==> config.mk <==
export PLATFORM = ihp-sg13g2
export DESIGN_NAME = pic_fetch_flat
export DESIGN_NICKNAME = d
export VERILOG_FILES = /design/src/rtl/pic_pkg.sv /design/src/rtl/pic_fetch_if.sv /design/src/rtl/pic_stack.sv /design/src/rtl/pic_fetch.sv /design/src/flat_wrapper.sv
export SDC_FILE = /design/constraint.sdc
export NUM_CORES = 1
export LEC_CHECK = 0
export BUFFER_PORTS_ARGS = -buffer_cell sg13g2_buf_2
export CAP_MARGIN = 15
export CORE_MARGIN = 20
export CORE_UTILIZATION = 51
export DETAILED_ROUTE_END_ITERATION = 8
export PLACE_DENSITY = 0.78
export SLEW_MARGIN = 40
export SYNTH_ARGS = -nofsm -noshare
export SYNTH_HDL_FRONTEND = slang
export SYNTH_SLANG_ARGS = --single-unit
==> constraint.sdc <==
create_clock -name clk -period 1.48 [get_ports clk]
set_input_delay 0.148 -clock clk [delete_from_list [all_inputs] [get_ports clk]]
set_output_delay 0.148 -clock clk [all_outputs]
set_load 0.01 [all_outputs]
==> src/rtl/pic_pkg.sv <==
// Shared PIC definitions: opcode constants, fetch-stage defaults and the
// sleep-state encoding used when PIC_FETCH_SLEEP_EN is defined.
package pic_pkg;

    localparam logic [3:0]  OP_CALL  = 4'b1001;
    localparam logic [2:0]  OP_GOTO  = 3'b101;
    localparam logic [3:0]  OP_RETLW = 4'b1000;
    localparam logic [11:0] OP_NOP   = 12'h000;

    localparam int          PIC_PC_WIDTH     = 11;
    localparam logic [10:0] PIC_RESET_VECTOR = 11'h7FF;

    typedef enum logic {
        RUN      = 1'b0,
        SLEEPING = 1'b1
    } sleep_state_t;

endpackage

==> src/rtl/pic_fetch_if.sv <==
// Fetch-stage bus: ROM port, pic_ctrl strobes and the PCL data path.
// The slave modport is the fetch stage; master is pic_ctrl plus the ROM.
// sleep/wake exist only when PIC_FETCH_SLEEP_EN is defined.
interface pic_fetch_if #(
    parameter int PC_WIDTH = pic_pkg::PIC_PC_WIDTH
);
    logic [11:0]         prog_data;
    logic [PC_WIDTH-1:0] prog_addr;
    logic [11:0]         inst;
    logic                pc_load;
    logic                pc_push;
    logic                pc_pop;
    logic                pc_wen;
    logic                pc_oen;
    logic                inst_skip;
    logic                skip_cond;
    logic [7:0]          data_in;
    logic [1:0]          status_pa;
    logic [7:0]          pc_dout;
    logic                flush;
`ifdef PIC_FETCH_SLEEP_EN
    logic                sleep;
    logic                wake;
`endif

    modport slave (
`ifdef PIC_FETCH_SLEEP_EN
        input  sleep, wake,
`endif
        input  prog_data, pc_load, pc_push, pc_pop, pc_wen, pc_oen,
        input  inst_skip, skip_cond, data_in, status_pa,
        output prog_addr, inst, pc_dout, flush
    );

    modport master (
`ifdef PIC_FETCH_SLEEP_EN
        output sleep, wake,
`endif
        output prog_data, pc_load, pc_push, pc_pop, pc_wen, pc_oen,
        output inst_skip, skip_cond, data_in, status_pa,
        input  prog_addr, inst, pc_dout, flush
    );

endinterface

==> src/rtl/pic_stack.sv <==
// Return-address shift stack. Push shifts toward the bottom and drops the
// deepest entry on overflow; pop shifts toward the top and leaves the
// deepest entry in place, so underflow re-reads it. Push wins over pop.
module pic_stack #(
    parameter int WIDTH = 11,
    parameter int DEPTH = 2
) (
    input  logic             clk,
    input  logic             reset,
    input  logic             i_push,
    input  logic             i_pop,
    input  logic [WIDTH-1:0] i_din,
    output logic [WIDTH-1:0] o_top
);

    logic [WIDTH-1:0] r_stk [DEPTH];

    assign o_top = r_stk[0];

    // Shift the entries on push or pop; clear all of them on reset.
    always_ff @(posedge clk or posedge reset) begin
        if (reset) begin
            for (int i = 0; i < DEPTH; i++) r_stk[i] <= '0;
        end else if (i_push) begin
            r_stk[0] <= i_din;
            for (int i = 1; i < DEPTH; i++) r_stk[i] <= r_stk[i-1];
        end else if (i_pop) begin
            for (int i = 0; i < DEPTH - 1; i++) r_stk[i] <= r_stk[i+1];
        end
    end

endmodule

==> src/rtl/pic_fetch.sv <==
// PIC instruction fetch / program-counter stage.
// Holds PC, return stack and instruction register; inserts a NOP bubble
// after any taken branch, return, PCL write or taken skip.
// Optional build macro: PIC_FETCH_SLEEP_EN adds sleep/wake handling.
module pic_fetch
    import pic_pkg::*;
#(
    parameter int                  PC_WIDTH     = PIC_PC_WIDTH,
    parameter logic [PC_WIDTH-1:0] RESET_VECTOR = PC_WIDTH'(PIC_RESET_VECTOR),
    parameter int                  STACK_DEPTH  = 2
) (
    input  logic        clk,
    input  logic        reset,
    pic_fetch_if.slave  bus
);

    logic [PC_WIDTH-1:0] r_pc;
    logic [11:0]         r_inst;
    logic                r_flush;
    logic [PC_WIDTH-1:0] w_top;
    logic [PC_WIDTH-1:0] w_next_pc;
    logic [10:0]         w_tgt;
    logic                w_bubble;
    logic                w_push;
    logic                w_pop;
    logic                w_run;

`ifdef PIC_FETCH_SLEEP_EN
    sleep_state_t        r_state;
    assign w_run = (r_state == RUN);
`else
    assign w_run = 1'b1;
`endif

    assign w_bubble = bus.pc_load | bus.pc_pop | bus.pc_wen
                    | (bus.inst_skip & bus.skip_cond);
    assign w_push   = w_run & bus.pc_push & bus.pc_load;
    assign w_pop    = w_run & bus.pc_pop & ~w_push;

    assign bus.prog_addr = r_pc;
    assign bus.inst      = r_inst;
    assign bus.flush     = r_flush;
    // PCL reads see the already-incremented PC, i.e. the next instruction.
    assign bus.pc_dout   = bus.pc_oen ? 8'(r_pc) : 8'h00;

    // Next-PC select: branch targets are built at 11 bits, then resized.
    always_comb begin
        w_tgt     = '0;
        w_next_pc = r_pc + 1'b1;
        if (bus.pc_load) begin
            if (r_inst[11:8] == OP_CALL)
                w_tgt = {1'b0, bus.status_pa[0], 1'b0, r_inst[7:0]};
            else
                w_tgt = {1'b0, bus.status_pa[1], r_inst[8:0]};
            w_next_pc = PC_WIDTH'(w_tgt);
        end else if (bus.pc_pop) begin
            w_next_pc = w_top;
        end else if (bus.pc_wen) begin
            w_tgt     = {bus.status_pa, 1'b0, bus.data_in};
            w_next_pc = PC_WIDTH'(w_tgt);
        end
    end

    // Fetch pipeline register and PC update; sleep freezes PC and issues NOPs.
    always_ff @(posedge clk or posedge reset) begin
        if (reset) begin
            r_pc    <= RESET_VECTOR;
            r_inst  <= OP_NOP;
            r_flush <= 1'b0;
`ifdef PIC_FETCH_SLEEP_EN
            r_state <= RUN;
`endif
        end else begin
            if (w_run) begin
                r_inst  <= w_bubble ? OP_NOP : bus.prog_data;
                r_flush <= w_bubble;
                r_pc    <= w_next_pc;
            end else begin
                r_inst  <= OP_NOP;
                r_flush <= 1'b0;
            end
`ifdef PIC_FETCH_SLEEP_EN
            if (bus.wake)
                r_state <= RUN;
            else if (bus.sleep)
                r_state <= SLEEPING;
`endif
        end
    end

    pic_stack #(
        .WIDTH (PC_WIDTH),
        .DEPTH (STACK_DEPTH)
    ) u_stack (
        .clk    (clk),
        .reset  (reset),
        .i_push (w_push),
        .i_pop  (w_pop),
        .i_din  (r_pc),
        .o_top  (w_top)
    );

endmodule

==> src/flat_wrapper.sv <==
// flat-port wrapper written by rule: the top's interface ports become plain ports
module pic_fetch_flat import pic_pkg::*;
#(
    parameter int                  PC_WIDTH     = PIC_PC_WIDTH,
    parameter logic [PC_WIDTH-1:0] RESET_VECTOR = PC_WIDTH'(PIC_RESET_VECTOR),
    parameter int                  STACK_DEPTH  = 2
)
  (clk, reset, bus_prog_data, bus_pc_load, bus_pc_push, bus_pc_pop, bus_pc_wen, bus_pc_oen, bus_inst_skip, bus_skip_cond, bus_data_in, bus_status_pa, bus_prog_addr, bus_inst, bus_pc_dout, bus_flush);
  pic_fetch_if #(.PC_WIDTH(PC_WIDTH)) bus_i ();
  input  logic clk;
  input  logic reset;
  input wire logic [$bits(bus_i.prog_data)-1:0] bus_prog_data;
  input wire logic [$bits(bus_i.pc_load)-1:0] bus_pc_load;
  input wire logic [$bits(bus_i.pc_push)-1:0] bus_pc_push;
  input wire logic [$bits(bus_i.pc_pop)-1:0] bus_pc_pop;
  input wire logic [$bits(bus_i.pc_wen)-1:0] bus_pc_wen;
  input wire logic [$bits(bus_i.pc_oen)-1:0] bus_pc_oen;
  input wire logic [$bits(bus_i.inst_skip)-1:0] bus_inst_skip;
  input wire logic [$bits(bus_i.skip_cond)-1:0] bus_skip_cond;
  input wire logic [$bits(bus_i.data_in)-1:0] bus_data_in;
  input wire logic [$bits(bus_i.status_pa)-1:0] bus_status_pa;
  output wire logic [$bits(bus_i.prog_addr)-1:0] bus_prog_addr;
  output wire logic [$bits(bus_i.inst)-1:0] bus_inst;
  output wire logic [$bits(bus_i.pc_dout)-1:0] bus_pc_dout;
  output wire logic [$bits(bus_i.flush)-1:0] bus_flush;
  assign bus_i.prog_data = bus_prog_data;
  assign bus_i.pc_load = bus_pc_load;
  assign bus_i.pc_push = bus_pc_push;
  assign bus_i.pc_pop = bus_pc_pop;
  assign bus_i.pc_wen = bus_pc_wen;
  assign bus_i.pc_oen = bus_pc_oen;
  assign bus_i.inst_skip = bus_inst_skip;
  assign bus_i.skip_cond = bus_skip_cond;
  assign bus_i.data_in = bus_data_in;
  assign bus_i.status_pa = bus_status_pa;
  assign bus_prog_addr = bus_i.prog_addr;
  assign bus_inst = bus_i.inst;
  assign bus_pc_dout = bus_i.pc_dout;
  assign bus_flush = bus_i.flush;
  pic_fetch #(.PC_WIDTH(PC_WIDTH), .RESET_VECTOR(RESET_VECTOR), .STACK_DEPTH(STACK_DEPTH)) u_core (.clk(clk), .reset(reset), .bus(bus_i));
endmodule
==> results of run 1 <==
==> cells in the final DEF, fill, tap and decap left out, drive strengths merged <==
master / instances
nand2: 26
and2: 12
or2: 1
a22oi: 6
buf: 99
dfrbpq: 46
nand2b: 3
a221oi: 4
nand3b: 1
nor2b: 14
nand3: 3
nor2: 7
mux2: 14
nand4: 1
nor4: 3
nor3: 6
xnor2: 6
xor2: 1
a21oi: 11
o21ai: 31
a21o: 3
inv: 26
==> cell families (layout without fill, tap and decap cells) <==
| group | after synthesis | after routing | share of synthesized area [%] |
|---|---|---|---|
| XOR/XNOR | 7 | 7 | 2.50 |
| multiplexers | 14 | 14 | 6.29 |
| flip-flops | 46 | 46 | 55.4 |
| buffers and inverters | 39 | 125 | 6.29 |
| AND/OR/NAND/NOR | 77 | 77 | 16.2 |
| AO/OA/AOI/OAI | 55 | 55 | 13.3 |
==> path summary, 6_finish.rpt <==
kind | startpoint | endpoint | slack, ns | depth (start not counted)
worst max-delay path | u_core.bus.prog_addr[0] | u_core.bus.prog_addr[9] | 0.32 | 4
worst min-delay path | bus_prog_data[7] | u_core.bus.inst[7] | 0.06 | 2
worst max register to register | u_core.bus.prog_addr[0] | u_core.bus.prog_addr[9] | 0.32 | 4
worst min register to register | u_core.bus.inst[0] | u_core.bus.prog_addr[0] | 0.28 | 1
max in group asynchronous | reset | u_core.u_stack.r_stk[3] | 0.86 | 4
min in group asynchronous | reset | u_core.u_stack.r_stk[0] | 0.22 | 2
==> state kept, by name (all words and copies together) (netlist names) <==
register	cells
u_core.bus.flush	1
u_core.bus.prog_addr	11
u_core.u_stack.r_stk	11
u_core.bus.inst	12
u_core.u_stack.o_top	11
==> critical path, stage by stage (launching register included) <==
cell      delay (ns)
dfrbpq_1        0.26
nor4_2          0.31
nand3_1         0.20
xnor2_1         0.13
a221oi_1        0.13
==> report_power, final <==
group	internal [uW]	switching, uW
sequential	1860	65.2
clock	227	261
combinational	167	168
==> stage by stage <==
| step | hold slack, ns | util (%) | power (uW) |
|---|---|---|---|
| 5_1_grt | 0.0400 | 65.9 | 2860 |
| 3_5_place_dp | 0.267 | 64.0 | 2280 |
| 3_3_place_gp | 0.263 | 64.0 | 2270 |
| 2_1_floorplan | 0.235 | - | 2150 |
| 6_report | 0.0633 | 65.9 | 2740 |
| 4_1_cts | 0.0532 | 65.9 | 2760 |
==> cell type report <==
class                           count  area (um2)
Fill cell                         369        2510
Sequential cell                    46        2250
Multi-Input combinational cell    153        1560
Timing Repair Buffer               90         784
Clock buffer                        9         131
Inverter                           24         131
Clock inverter                      2        10.9
==> layer usage <==
| metal | track usage [%] | vias to the layer above | wire length, um |
|---|---|---|---|
| Metal1 | - | 1001 | - |
| Metal2 | 17.4 | 836 | 4100 |
| Metal3 | 10.8 | 31 | 3480 |
| Metal4 | 0 | 3 | 131 |
| Metal5 | 0 | - | 18 |
==> impl_metrics.csv, run 1 <==
group,metric,value,unit
placement,dp.cells,313,
finish,area_delta_synth_final,19.7,%
sta,final_max_slew_viol_count,0,
setup_path,crit_path_max_fanout,8,
global_route,grt_max_degree,9,
logic_synthesis,syn_nets,269,
logic_synthesis,ys.flop_type,"dfrbpq_1",
logic_synthesis,netlist_area,4070,um2
finish,final_cell_area,4870,um2
finish,diodes,0,
placement,port_buffers,62,
detailed_routing,drtIter0Drc,90,
finish,drive_gt1_share,23.8,%
floorplanning,core_area,7380,um2
logic_synthesis,yosysTopAreaCellShare,55.4,%
sta,rsz0062_at_grt,"false",
placement,routabilityCongestion,0.530,
detailed_routing,num_vias,1871,
finish,fin_cells,324,
floorplanning,die-area,16700,um2
global_route,antenna_found_initial,0,
clocking,ctsHoldBuffers,0,
clocking,path_clk_slew,0.05,ns
sta,finalHoldViolCount,0,
sta,worst_pin_slew,0.295,ns
logic_synthesis,synth_seq_cells,46,
placement,placedInstanceArea,4730,um2
logic_synthesis,synth_top_area_cell,"dfrbpq_1",
logic_synthesis,synth_seq_area_share,55.4,%
finish,nets,355,
detailed_routing,antenna_left,0,
global_route,grt_usage,6.87,%
logic_synthesis,yosysUniqueCellTypes,25,
sta,layout_setup_ws,0.319,ns
sta,finalSetupTns,0,ns
logic_synthesis,synth_common_cells,"dfrbpq_1, o21ai_1, nand2_1, inv_1",
placement,place_ws,0.344,ns
logic_synthesis,syn_inst,238,
floorplanning,num_io_pins,63,
clocking,cts_tree,"done",
detailed_routing,viasPerCell,5.77,
detailed_routing,drcViolationCount,0,
pwr,power.density,563,nW/um2
clocking,cts_root_buf,"buf_4",
logic_synthesis,yosysWarnings,1,
sta,finalCriticalPeriod,1.16,ns
placement,dpl.hpwl,6210,um
logic_synthesis,synthTopCellsByArea,"dfrbpq_1, o21ai_1, mux2_1",
setup_path,worstPathRequired,1.57,ns
floorplanning,rows,22,
run_status,status,"completed",
setup_path,startpoint_type,"flop",
sta,drv_fanout,0,
sta,fin_crit_sh,78.4,%
pwr,p_leak,0.185,uW
logic_synthesis,postSynthAreaPerCell,17.1,um2
sta,fmax,861,MHz
global_route,grt_pass1_wl,12400,um
clocking,cts_buffer_depth,2,
logic_synthesis,synth_most_common_cell,"dfrbpq_1",
global_route,grt_pass1_vias,1993,
clocking,cts_setup_buffers,0,
detailed_routing,wl_per_cell,23.9,um
clocking,clock_latency,0.23,ns
clocking,cts.repair.resized,0,
sta,finalSetupViolations,0,
detailed_routing,dr.pass1.iters,4,
job,drv_cap,0,
min_path,hp-class,"in2reg",
floorplanning,taps,0,
clocking,clock-sinks,46,
pwr,irDropWorstVdd,3000,uV
clocking,htreeDepth,3,
setup_path,crit_type,"reg2reg",
global_route,gr-total-overflow,0,
sta,relSlewSlack,88.2,%
sta,skew,0.00557,ns
floorplanning,die_h,129,um
floorplanning,start_util,55.1,%
detailed_routing,wl,7730,um
clocking,numCtsBuffers,9,
setup_path,endpoint_kind,"flop",
floorplanning,die_w,129,um
setup_path,worstPathArrival,1.25,ns
(Power assumes the default switching activity.)
==> run 2: changes to the inputs <==
Settings changed: ABC_AREA from default to 1, PLACE_DENSITY 0.78 to 0.79.
Clock period 1.48 ns to 1.1 ns, I/O delays scaled along.
==> run 2 against run 1 <==
  * The flow now finishes with violations (setup timing)
  * Combinational power up 24%
  * Register-to-register slack worse by 0.38 ns
  * Count of clock-buffer cells in the layout unchanged
  * Worst hold slack worse by 0.031 ns
  * Flip-flop and latch count unchanged
  * Largest power group unchanged
  * Highest routed layer unchanged
==> impl_metrics.csv, run 2 <==
group,metric,value,unit
floorplanning,rows,22,
sta,finalHoldViolCount,0,
detailed_routing,wl_per_cell,22.9,um
logic_synthesis,postSynthAreaPerCell,15.9,um2
finish,multiInputGateArea,1470,um2
placement,port_buffers,62,
logic_synthesis,synth_common_cells,"nand2_1, dfrbpq_1, nand3_1, inv_1, o21ai_1",
min_path,holdPathStages,2,
run_status,status,"finished, violations left",
sta,worst_pin_slew,0.222,ns
setup_path,r2r-end,"u_core.bus.prog_addr[10]",
clocking,cts_buffer_depth,2,
detailed_routing,metal3_length,3050,um
global_route,grt_usage,6.84,%
clocking,cts_root_buf,"buf_4",
placement,dpl.hpwl,6450,um
logic_synthesis,netlist_area,3970,um2
setup_path,r2r_slack,-0.06,ns
finish,diodes,0,
floorplanning,die_h,128,um
detailed_routing,drcViolationCount,0,
detailed_routing,drtIter0Drc,92,
detailed_routing,wl,7920,um
logic_synthesis,yosysUniqueCellTypes,21,
global_route,antenna_found_initial,0,
logic_synthesis,synth_seq_cells,46,
placement,place_ws,-0.0195,ns
sta,final_max_slew_viol_count,0,
placement,dp.cells,328,
logic_synthesis,yosysWarnings,1,
detailed_routing,wl_metal4,268,um
pwr,power.density,734,nW/um2
clocking,htreeDepth,3,
clocking,numCtsBuffers,9,
clocking,clock_latency,0.22,ns
floorplanning,die-area,16400,um2
floorplanning,start_util,54.3,%
floorplanning,num_io_pins,63,
finish,drive_gt1_share,26.9,%
pwr,finalPower,3600,uW
floorplanning,taps,0,
logic_synthesis,ys.flop_type,"dfrbpq_1",
logic_synthesis,synth_top_area_cell,"dfrbpq_1",
run_status,violations,"setup timing",
logic_synthesis,yosysTopAreaCellShare,56.8,%
detailed_routing,num_vias,1926,
detailed_routing,wirelength_metal2,4580,um
global_route,grt_pass1_vias,1910,
finish,final_common_cell,"buf_2",
detailed_routing,highest_layer,"Metal5",
finish,fillCellCount,371,
sta,skew,0.00536,ns
min_path,worstHoldStart,"bus_prog_data[8]",
finish,seq_area,2260,um2
clocking,ctsHoldBuffers,0,
finish,area_delta_synth_final,23.4,%
finish,fin_util,67.1,%
placement,routabilityCongestion,0.529,
setup_path,startpoint_type,"flop",
global_route,grt_pass1_wl,12200,um
clocking,path_clk_slew,0.05,ns
sta,fmax,859,MHz
finish,final_cell_mix,"buf_2, nand2_1, dfrbpq_1, nand3_1, buf_1",
sta,fin_crit_sh,106,%
detailed_routing,dr.pass1.iters,4,
logic_synthesis,synth_seq_area_share,56.8,%
sta,rsz0062_at_grt,"true",
setup_path,crit_type,"reg2reg",
logic_synthesis,synth_most_common_cell,"nand2_1",
detailed_routing,antenna_left,0,
setup_path,crit_path_max_fanout,4,
global_route,grt_max_degree,9,
logic_synthesis,syn_nets,280,
setup_path,endpoint_kind,"flop",
setup_path,worstPathArrival,1.27,ns
setup_path,rr_worst_depth,9,
sta,relSlewSlack,91.1,%
clocking,clock-sinks,46,
logic_synthesis,synthTopCellsByArea,"dfrbpq_1, nand2_1, nand3_1",
sta,drv_fanout,0,
pwr,p_leak,0.179,uW
setup_path,worstPathRequired,1.21,ns
global_route,gr-total-overflow,0,
floorplanning,core_area,7300,um2
logic_synthesis,syn_inst,249,
detailed_routing,viasPerCell,5.57,
sta,finalSetupViolations,3,
min_path,whs_endpoint,"u_core.bus.inst[8]",
floorplanning,die_w,128,um
finish,largest_reg_flops,12,
sta,finalCriticalPeriod,1.16,ns
clocking,cts_tree,"done",
min_path,hp-class,"in2reg",
setup_path,reg2reg_from,"u_core.bus.prog_addr[0]",
finish,fin_cells,346,
sta,layout_setup_ws,-0.0638,ns
finish,nets,377,
job,drv_cap,0,
pwr,irDropWorstVdd,5580,uV
sta,hold_ws,0.0324,ns
-- run 2: cell types whose count changed after synthesis, sizes merged, moves of 5 or more --
cell,delta
and2,-12
nor2,+10
mux2,-10
a21oi,+7
xnor2,-5
nand2,+21
nand3,+26
o21ai,-10
-- run 2: area by class of cell --
class,instances,area share [%]
Clock buffer,9,2.67
Clock inverter,2,0.222
Inverter,27,3.44
Multi-Input combinational cell,164,29.9
Sequential cell,46,46.1
Timing Repair Buffer,98,17.7
-- run 2: worst max-delay path: stages (launching register included) --
cell	delay (ns)
dfrbpq_1	0.19
nor2_2	0.07
nand4_1	0.16
nor3_2	0.16
nand3_1	0.17
nor2_1	0.09
nand2_1	0.07
nand3_1	0.06
nand2_1	0.05
nand2_1	0.03
-- run 2: worst max path at each step --
stage | startpoint | endpoint | cells after the start
final | u_core.bus.prog_addr[0] | u_core.bus.prog_addr[10] | 9
after global routing | u_core.bus.prog_addr[0] | u_core.bus.prog_addr[8] | 8
after CTS | u_core.bus.prog_addr[3] | u_core.bus.prog_addr[10] | 9
after detailed placement | u_core.bus.prog_addr[3] | u_core.bus.prog_addr[10] | 9
after global placement | u_core.bus.prog_addr[3] | u_core.bus.prog_addr[10] | 9
after floorplan | u_core.bus.prog_addr[0] | u_core.bus.prog_addr[10] | 9
-- run 2: cell families (layout without fill, tap and decap cells) --
kind of cell	Yosys count	in the layout	synth area share, %
AND/OR/NAND/NOR	112	112	23.1
AO/OA/AOI/OAI	47	47	11.1
flip-flops	46	46	56.8
buffers and inverters	39	136	6.81
multiplexers	4	4	1.83
XOR/XNOR	1	1	0.366
-- run 2: per-layer routing --
metal   up-vias  GRT usage [%]
Metal2      824           18.9
Metal1     1050              -
Metal5        -              0
Metal4        3              0
Metal3       49           9.64
-- run 2: through the flow --
step           instance area (um2)  setup TNS, ns
2_1_floorplan                 3970              0
3_3_place_gp                  4680              0
3_5_place_dp                  4680        -0.0212
4_1_cts                       4840        -0.0116
5_1_grt                       4900         -0.641
6_report                      4900         -0.110
-- run 2: report_power, final --
part	switching [uW]	total [uW]	internal, uW
logic	227	414	188
clock network	335	641	306
registers	69.1	2540	2470
-- run 2: timing repair --
item / CTS / global route
setup buffers: 2 / 6
endpoints found under the setup margin: 3 / 5
pin swaps: 0 / 1
hold endpoints to repair: 0 / 0
gates cloned: 0 / 0
gates resized for setup: 3 / 7
